### src/rtl/wordcount_pkg.sv
// wordcount_pkg: shared state encoding, command codes and summary beat layout
package wordcount_pkg;
  typedef enum logic [2:0] {IDLE, RD_START, STREAM, DRAIN, WR_START, WR_DATA, WR_WAIT} state_e;
  localparam logic [31:0] CMD_COUNT = 32'd1;
  localparam int WORDS_LSB = 0;
  localparam int HITS_LSB = 32;
  localparam int MISSES_LSB = 64;
  function automatic logic [31:0] sat_inc(input logic [31:0] v);
    return (v == '1) ? v : v + 32'd1;
  endfunction
endpackage

### src/rtl/wordcount_beat_splitter.sv
// wordcount_beat_splitter: holds one beat and presents its valid lanes one word per take, lane 0 first
module wordcount_beat_splitter
  import wordcount_pkg::*;
#(
  parameter int DATA_WIDTH = 512,
  parameter int KEY_WIDTH = 32,
  localparam int WPB = DATA_WIDTH / KEY_WIDTH,
  localparam int IW = $clog2(WPB + 1)
) (
  input  logic                  clk,
  input  logic                  reset,
  input  logic                  s_valid,
  output logic                  s_ready,
  input  logic [DATA_WIDTH-1:0] s_data,
  input  logic [IW-1:0]         s_lanes,
  output logic                  w_valid,
  output logic [KEY_WIDTH-1:0]  w_key,
  output logic                  w_last,
  input  logic                  w_take
);
  logic                  hold_q, hold_d;
  logic [DATA_WIDTH-1:0] data_q, data_d;
  logic [IW-1:0]         idx_q, idx_d, cnt_q, cnt_d;
  assign s_ready = !hold_q;
  assign w_valid = hold_q;
  assign w_key = KEY_WIDTH'(data_q >> (idx_q * KEY_WIDTH));
  assign w_last = idx_q == cnt_q - 1'b1;
  always_comb begin
    hold_d = hold_q;
    data_d = data_q;
    idx_d = idx_q;
    cnt_d = cnt_q;
    if (s_valid && s_ready) begin
      hold_d = 1'b1;
      data_d = s_data;
      idx_d = '0;
      cnt_d = s_lanes;
    end else if (w_take) begin
      hold_d = !w_last;
      idx_d = idx_q + 1'b1;
    end
  end
  always_ff @(posedge clk) begin
    if (reset) begin
      hold_q <= 1'b0;
      data_q <= '0;
      idx_q <= '0;
      cnt_q <= '0;
    end else begin
      hold_q <= hold_d;
      data_q <= data_d;
      idx_q <= idx_d;
      cnt_q <= cnt_d;
    end
  end
endmodule

### src/rtl/wordcount_stream_ctrl.sv
// wordcount_stream_ctrl: streams words from the reader into the KVS search-and-add port
// and writes a one-beat words/hits/misses summary after the read buffer
module wordcount_stream_ctrl
  import wordcount_pkg::*;
#(
  parameter int DATA_WIDTH = 512,
  parameter int KEY_WIDTH = 32,
  parameter int ADDR_WIDTH = 64,
  parameter int MAX_OUTSTANDING = 8
) (
  input  logic                  clk,
  input  logic                  reset,
  input  logic                  kick,
  output logic                  busy,
  input  logic [31:0]           command,
  input  logic [31:0]           num_of_words,
  input  logic [ADDR_WIDTH-1:0] global_memory_offset,
  output logic                  reader_ctrl_start,
  input  logic                  reader_ctrl_done,
  output logic [63:0]           reader_ctrl_addr_offset,
  output logic [63:0]           reader_ctrl_xfer_size_in_bytes,
  input  logic                  reader_s_axis_tvalid,
  output logic                  reader_s_axis_tready,
  input  logic [DATA_WIDTH-1:0] reader_s_axis_tdata,
  input  logic                  reader_s_axis_tlast,
  output logic                  kvs_req_valid,
  input  logic                  kvs_req_ready,
  output logic [KEY_WIDTH-1:0]  kvs_req_key,
  input  logic                  kvs_rsp_valid,
  input  logic                  kvs_rsp_hit,
  output logic                  writer_ctrl_start,
  input  logic                  writer_ctrl_done,
  output logic [63:0]           writer_ctrl_addr_offset,
  output logic [63:0]           writer_ctrl_xfer_size_in_bytes,
  output logic                  writer_m_axis_tvalid,
  input  logic                  writer_m_axis_tready,
  output logic [DATA_WIDTH-1:0] writer_m_axis_tdata
);
  localparam int WPB = DATA_WIDTH / KEY_WIDTH;
  localparam int BPB = DATA_WIDTH / 8;
  localparam int IW = $clog2(WPB + 1);
  localparam int OW = $clog2(MAX_OUTSTANDING + 1);
  state_e                state_q, state_d;
  logic                  nop_q, nop_d, done_q, done_d;
  logic [31:0]           num_q, num_d, left_q, left_d;
  logic [31:0]           words_q, words_d, hits_q, hits_d, misses_q, misses_d;
  logic [ADDR_WIDTH-1:0] addr_q, addr_d;
  logic [OW-1:0]         outst_q, outst_d;
  logic                  split_ready, w_valid, w_last, issue, rsp, beat, kick_ok;
  logic [IW-1:0]         lanes;
  logic [63:0]           rd_xfer;
  logic [DATA_WIDTH-1:0] wdata;
  logic                  unused_tlast;
  assign unused_tlast = reader_s_axis_tlast;
  assign busy = state_q != IDLE || nop_q;
  assign rd_xfer = ((64'(num_q) + 64'(WPB - 1)) / 64'(WPB)) * 64'(BPB);
  assign reader_ctrl_start = state_q == RD_START;
  assign reader_ctrl_addr_offset = reader_ctrl_start ? 64'(addr_q) : '0;
  assign reader_ctrl_xfer_size_in_bytes = reader_ctrl_start ? rd_xfer : '0;
  assign writer_ctrl_start = state_q == WR_START;
  assign writer_ctrl_addr_offset = writer_ctrl_start ? 64'(addr_q) + rd_xfer : '0;
  assign writer_ctrl_xfer_size_in_bytes = writer_ctrl_start ? 64'(BPB) : '0;
  assign writer_m_axis_tvalid = state_q == WR_DATA;
  assign writer_m_axis_tdata = writer_m_axis_tvalid ? wdata : '0;
  assign reader_s_axis_tready = split_ready && state_q == STREAM && left_q != '0;
  assign kvs_req_valid = w_valid && state_q == STREAM && outst_q != OW'(MAX_OUTSTANDING);
  assign beat = reader_s_axis_tvalid && reader_s_axis_tready;
  assign issue = kvs_req_valid && kvs_req_ready;
  assign rsp = kvs_rsp_valid && outst_q != '0;
  assign kick_ok = kick && state_q == IDLE && !nop_q;
  assign lanes = (left_q >= 32'(WPB)) ? IW'(WPB) : IW'(left_q);
  wordcount_beat_splitter #(.DATA_WIDTH(DATA_WIDTH), .KEY_WIDTH(KEY_WIDTH)) u_split (
    .clk(clk), .reset(reset),
    .s_valid(reader_s_axis_tvalid && state_q == STREAM && left_q != '0),
    .s_ready(split_ready), .s_data(reader_s_axis_tdata), .s_lanes(lanes),
    .w_valid(w_valid), .w_key(kvs_req_key), .w_last(w_last), .w_take(issue)
  );
  always_comb begin
    wdata = '0;
    wdata[WORDS_LSB +: 32] = words_q;
    wdata[HITS_LSB +: 32] = hits_q;
    wdata[MISSES_LSB +: 32] = misses_q;
  end
  always_comb begin
    state_d = state_q;
    nop_d = 1'b0;
    num_d = num_q;
    addr_d = addr_q;
    left_d = beat ? left_q - 32'(lanes) : left_q;
    outst_d = outst_q + OW'(issue) - OW'(rsp);
    words_d = issue ? sat_inc(words_q) : words_q;
    hits_d = (rsp && kvs_rsp_hit) ? sat_inc(hits_q) : hits_q;
    misses_d = (rsp && !kvs_rsp_hit) ? sat_inc(misses_q) : misses_q;
    done_d = done_q || (reader_ctrl_done && (state_q == STREAM || state_q == DRAIN));
    case (state_q)
      IDLE: if (kick_ok) begin
        num_d = num_of_words;
        addr_d = global_memory_offset;
        left_d = num_of_words;
        outst_d = '0;
        words_d = '0;
        hits_d = '0;
        misses_d = '0;
        done_d = 1'b0;
        nop_d = command != CMD_COUNT;
        state_d = (command != CMD_COUNT) ? IDLE : (num_of_words == '0) ? WR_START : RD_START;
      end
      RD_START: state_d = STREAM;
      STREAM:   state_d = (issue && w_last && left_q == '0) ? DRAIN : STREAM;
      DRAIN:    state_d = (outst_q == '0 && done_q) ? WR_START : DRAIN;
      WR_START: state_d = WR_DATA;
      WR_DATA:  state_d = writer_m_axis_tready ? WR_WAIT : WR_DATA;
      WR_WAIT:  state_d = writer_ctrl_done ? IDLE : WR_WAIT;
      default:  state_d = IDLE;
    endcase
  end
  always_ff @(posedge clk) begin
    if (reset) begin
      state_q <= IDLE;
      nop_q <= 1'b0;
      done_q <= 1'b0;
      num_q <= '0;
      left_q <= '0;
      addr_q <= '0;
      outst_q <= '0;
      words_q <= '0;
      hits_q <= '0;
      misses_q <= '0;
    end else begin
      state_q <= state_d;
      nop_q <= nop_d;
      done_q <= done_d;
      num_q <= num_d;
      left_q <= left_d;
      addr_q <= addr_d;
      outst_q <= outst_d;
      words_q <= words_d;
      hits_q <= hits_d;
      misses_q <= misses_d;
    end
  end
endmodule

### config.mk
export PLATFORM = ihp-sg13g2
export DESIGN_NAME = wordcount_stream_ctrl
export DESIGN_NICKNAME = d
export VERILOG_FILES = /design/src/rtl/wordcount_pkg.sv /design/src/rtl/wordcount_beat_splitter.sv /design/src/rtl/wordcount_stream_ctrl.sv
export SDC_FILE = /design/constraint.sdc
export NUM_CORES = 2
export LEC_CHECK = 0
export ABC_AREA = 0
export BUFFER_PORTS_ARGS = -buffer_cell sg13g2_buf_2
export CORE_MARGIN = 25
export CORE_UTILIZATION = 35
export CTS_CLUSTER_SIZE = 7
export DETAILED_ROUTE_END_ITERATION = 12
export PLACE_DENSITY = 0.55
export SLEW_MARGIN = 10
export SYNTH_ARGS = -nofsm -noshare
export SYNTH_HDL_FRONTEND = slang
export SYNTH_SLANG_ARGS = --single-unit
### constraint.sdc
create_clock -name clk -period 3.1 [get_ports clk]
set_clock_uncertainty 0.05 [all_clocks]
set_input_delay 0 -clock clk [delete_from_list [all_inputs] [get_ports clk]]
set_output_delay 0 -clock clk [all_outputs]
set_load 0.05 [all_outputs]
==> Word level (Yosys, flattened, before mapping) <==
Index checks and enable logic that the tools add are counted.
{ "classes": {"eq_ne": 13, "shifts": 1, "n_addsub": 10, "order_cmp": 1, "n_mux": 35, "n_bitwise": 2, "n_reduce_logical": 36} }
{ "ops": {"columns": ["cell", "count"], "rows": [
  ["$shr A512 B10 Y32", 1],
  ["$mux W32", 15],
  ["$mux W64", 2],
  ["$add A32 B1 Y32 const B", 3],
  ["$eq A32 B32 Y1 const B", 3],
  ["$mux W96", 1],
  ["$add A64 B35 Y64", 1],
  ["$logic_not A32 Y1", 2],
  ["$mux W35", 1],
  ["$add A32 B4 Y33 const B", 1],
  ["$ge A32 B5 Y1 const B", 1],
  ["$ne A32 B1 Y1 const B", 1],
  ["$reduce_bool A32 Y1", 1],
  ["$sub A32 B5 Y32", 1],
  ["$pmux W3 S7", 1],
  ["$logic_and A1 B1 Y1", 18],
  ["$mux W3", 5],
  ["$eq A3 B3 Y1 const B", 3],
  ["$mux W4", 2],
  ["$mux W7", 1],
  ["$eq A3 B2 Y1 const B", 2],
  ["$add A5 B1 Y5 const B", 1],
  ["$eq A5 B5 Y1", 1],
  ["$mux W1", 5],
  ["19 further kinds", 25]
]} }
{ "totals": {"inputBits": 651, "register_bits": 756} }

==> Longest topological paths before layout <==
{ "depth": {"ltp_word": 8, "ltp_mapped": 22, "ltp_nobuf": 14} }

==> By module <==
Synthesis repeated with hierarchy kept, for this count alone.
{ "unflattened": {"hier_cells": 5729, "hier_area_um2": 83476.0} }
{ "modules_own_cells": {"columns": ["mod", "n_inst", "area_per_inst_um2", "cells_each", "seq_area_each_um2"], "rows": [
  ["wordcount_beat_splitter", 1, 49268.2, 2926, 25621.1],
  ["wordcount_stream_ctrl", 1, 34207.8, 2803, 11414.4]
]} }

==> Least setup slack after synthesis <==
OpenSTA, ideal clock, no wires.
{ "synth_path": {"path_kind": "flip-flop to output port", "startpoint": "register num_q[12]", "endpoint": "output port writer_ctrl_addr_offset[45]", "stages_incl_launch_ff": 23, "arrival_ns": 2.714, "t_required_ns": 3.050, "path_slack_ns": 0.336, "cell_sequence": "dfrbpq_1 -> buf_16 -> nand4_1 -> buf_4 -> or4_1 -> buf_4 -> or4_1 -> buf_1 -> xor2_1 -> buf_4 -> nor2b_1 -> a21oi_1 -> o21ai_1 -> a21oi_1 -> or4_1 -> buf_1 -> a22oi_1 -> nor3_2 -> buf_8 -> buf_8 -> nor4_1 -> xnor2_1 -> nor2_1"} }
{ "synth_via": {"elab_chain_len": 3} }
{ "synth_rtl": {"columns": ["item", "line", "source"], "rows": [
  ["from (decl)", "wordcount_stream_ctrl.sv:45", "logic [31:0] num_q, num_d, left_q, left_d;"],
  ["from (signal assigned)", "wordcount_stream_ctrl.sv:133", "num_q <= num_d;"],
  ["$add A32 B4 Y33", "wordcount_stream_ctrl.sv:56", "assign rd_xfer = ((64'(num_q) + 64'(WPB - 1)) / 64'(WPB)) * 64'(BPB);"],
  ["$add A64 B35 Y64", "wordcount_stream_ctrl.sv:61", "assign writer_ctrl_addr_offset = writer_ctrl_start ? 64'(addr_q) + rd_xfer : '0;"],
  ["$mux W64", "wordcount_stream_ctrl.sv:61", null],
  ["to (decl)", "wordcount_stream_ctrl.sv:33", "output logic [63:0] writer_ctrl_addr_offset,"]
]} }
Every way passes these cells.

==> Worst setup path in the final report <==
{ "layout_path": {"startpoint": "register num_q[11]", "endpoint": "output port writer_ctrl_addr_offset[47]"} }
Same word-level chain as after synthesis.

==> reports/results.tsv <==
stage	metric	value	unit
run_status	status	complete, but fails checks	
run_status	violations	fanout limit, setup timing	
routing	totalWireLength	286500	um
placement	dp_cells	7018	
setup_path	crit_family	simple AND/OR/NAND/NOR gates	
placement	place_worst_setup_slack	0.03312	ns
setup_path	critPathArrivalTime	3.12	ns
sta	rsz0062_at_grt	yes	
synthesis	synth_most_common_cell	nand2_1	
sta	fin_setup_tns	-0.3004	ns
sta	period_needed	3.168	ns
synthesis	yosys_warnings	1	
sta	setup-violations-final	11	
synthesis	netlist_top_cells_count	nand2_1 (1,340), buf_1 (1,010), a21oi_1 (787)	
power	leakage	7861	nW
placement	io_buffers	941	
global_routing	track_usage	11.85	%
clock_tree	worstSkewPairLatency	0.36	ns
routing	dr.pass1.iters	5	
die	num_rows	126	
routing	vias	45200	
sta	fin_crit_sh	102.2	%
sta	slew_headroom	77.85	%
layout	drive_gt1_share	14.90	%
sta	drv_fanout	1	
worst_hold_path	hold_class	in -> reg	
clock_tree	cts_num_sinks	756	
setup_path	path_max_fanout	7	
global_routing	grt_pass1_wl	372600	um
clock_tree	numCtsBuffers	125	
setup_path	cp-start-kind	flip-flop	
synthesis	synth_seq_cells	756	
synthesis	mappedNetlistArea	0.08081	mm^2
die	die_h	530.5	um
layout	postLayoutCoreUtil	50.95	%
clock_tree	cts-root-buf	buf_16	
setup_path	path_buf_inv	5	
sta	worst_slack	-0.06780	ns
setup_path	cpMaxStageDelayCell	mux2_2	
layout	stdcell_count	8138	
routing	ant_nets	0	
die	n_tap_cell	0	
synthesis	synth_top_area_share	45.83	%
power	ir_worst_vdd	0.007253	V
synthesis	yosys-top-cells-area	dfrbpq_1 (46%), nand2_1 (12%), buf_1 (9.1%)	
global_routing	grt_pass1_vias	44690	
setup_path	worstSetupPathType	reg -> out	
sta	finalHoldViolCount	0	
layout	nets	8785	
routing	initialDrtViolationCount	3131	
sta	max_freq	0.3157	GHz
die	fp.dieW	530.5	um
job	drv_cap	0	
global_routing	grt_antenna_before_repair	5	
synthesis	yosysSeqAreaShare	45.83	%
die	start_util	35.35	%
sta	worstMarginPinSlew	0.5554	ns
setup_path	cpPeakStageDelay	0.22	ns
synthesis	synth_area_per_cell	15.07	um^2
setup_path	end_kind	output pin	
placement	dp_hpwl	217100	um
routing	routedWlPerCell	35.21	um
synthesis	synth_cell_types	41	
setup_path	reg2reg_slack	0.41	ns
placement	place_congestion	0.6850	
clock_tree	cts_tree	done	
die	io_pins	1457	
setup_path	crit_required	3.05	ns
synthesis	yosys.area.top_type	dfrbpq_1	
synthesis	synthCells	5362	
setup_path	crit_chain	nand4_1 -> buf_4 -> nor4_2 -> buf_4 -> nand4_1 -> buf_1 -> xor2_1 -> and2_2 -> nor3_2 -> a21o_2 -> nand3_1 -> a22oi_1 -> nor3_2 -> buf_8 -> nor2_2 -> nand3_1 -> mux2_2 -> buf_8	
power	power_density	214.7	mW/mm^2
routing	routed_via_density	5.554	
layout	design_area	0.1165	mm^2
global_routing	overflow	0	
routing	drc_errors	0	
clock_tree	h-tree-depth	4	
die	fp.dieArea	0.2814	mm^2
synthesis	synth_ff_type	dfrbpq_1	
clock_tree	cts.reportedPaths.clkPinSlew	0.03	ns
die	core_area	0.2286	mm^2
clock_tree	clockBufferDepth	3	
sta	slew_viol_final	0	
global_routing	grt_start_max_net_pins	17	
layout	syn2layout_area_growth	44.13	%
placement	placed_cell_area	0.09418	mm^2
## metrics by stage
step	hold WS (ns)	power (mW)
after floorplan	0.05576	14.70
after global placement	0.1225	15.01
after detailed placement	0.1243	15.01
after CTS	0.0004042	24.74
after global routing	-0.01656	25.57
final	0.08334	25.01
## layer usage
layer / global-route usage [%] / wire [um]
Metal2: 27.63 / 142600
Metal3: 19.69 / 126000
Metal4: 0.6590 / 16360
Metal5: 0.1560 / 1581
## path summary, 6_finish.rpt
path,to,cells past startpoint,from
max,writer_ctrl_addr_offset[47],18,num_q[11]
min,addr_q[60],3,reset
max reg2reg,u_split.data_q[98],11,left_q[12]
min reg2reg,words_q[13],2,words_q[13]
## cell type report
cell class                      count  area [um^2]
Timing Repair Buffer             2456        28610
Clock buffer                      129         5851
Inverter                           73        397.4
Antenna cell                        2        10.89
Fill cell                       12610       112100
Tie cell                         1270         9217
Sequential cell                   756        37050
Multi-Input combinational cell   3452        35340
## where the power goes
group | internal (mW) | switching, mW
sequential | 13.3 | 0.0878
clock | 6.03 | 3.15
combinational | 0.988 | 1.41
## cells by family (layout without fill, tap and decap cells)
logic type / after synthesis / count (layout) / synth area share [%]
simple gates: 2151 / 2151 / 21.38
compound gates: 948 / 948 / 10.91
mux: 176 / 176 / 7.903
other cells: 2 / 1272 / 0.01796
flops: 756 / 756 / 45.83
buf+inv: 1152 / 2658 / 10.78
xor+xnor: 177 / 177 / 3.179
## worst min-delay path, cell delays in order
cell and delay, ns:
buf_2 0.16, buf_1 0.19, a21oi_1 0.06
## flip-flops by register name (all words and copies together), names as in the netlist, 4 cells and up
| signal | flops |
|---|---|
| u_split.cnt_q | 5 |
| u_split.data_q | 512 |
| left_q | 32 |
| hits_q | 32 |
| addr_q | 64 |
| outst_q | 4 |
| misses_q | 32 |
| words_q | 32 |
| num_q | 32 |
| u_split.idx_q | 5 |
## repair_timing
item | in CTS | in global routing
endpoints found under the setup margin | 37 | 37
endpoints found under the hold margin | 671 | 209
hold buffers | 701 | 209
resized for setup | 108 | 45
setup buffers | 48 | 35
pin swaps | 53 | 55
## cells in the final DEF, fill, tap and decap left out, types with 16 or more instances in the layout
| cell | Yosys | routed |
|---|---|---|
| tiehi | 1 | 756 |
| nand2b_1 | 30 | 29 |
| inv_1 | 73 | 73 |
| buf_8 | 13 | 40 |
| and3_1 | 22 | 20 |
| xnor2_1 | 116 | 116 |
| buf_2 | 37 | 942 |
| tielo | 1 | 514 |
| nor2b_1 | 57 | 57 |
| nor2_2 | 4 | 20 |
| nor3_1 | 63 | 55 |
| and2_1 | 208 | 208 |
| xor2_1 | 61 | 61 |
| nor3_2 | 9 | 17 |
| buf_16 | 2 | 130 |
| a22oi_1 | 16 | 16 |
| nor4_1 | 38 | 28 |
| dfrbpq_1 | 756 | 748 |
| nor2_1 | 197 | 181 |
| mux4_1 | 160 | 160 |
| a21o_1 | 27 | 27 |
| a21oi_1 | 787 | 780 |
| nand3_1 | 67 | 67 |
| nand4_1 | 54 | 54 |
| or2_1 | 18 | 18 |
| nand2_1 | 1340 | 1337 |
| dlygate4sd3_1 | 0 | 910 |
| buf_1 | 1010 | 545 |
| buf_4 | 17 | 18 |
| o21ai_1 | 101 | 101 |
Power figures use the tool's default switching activity.
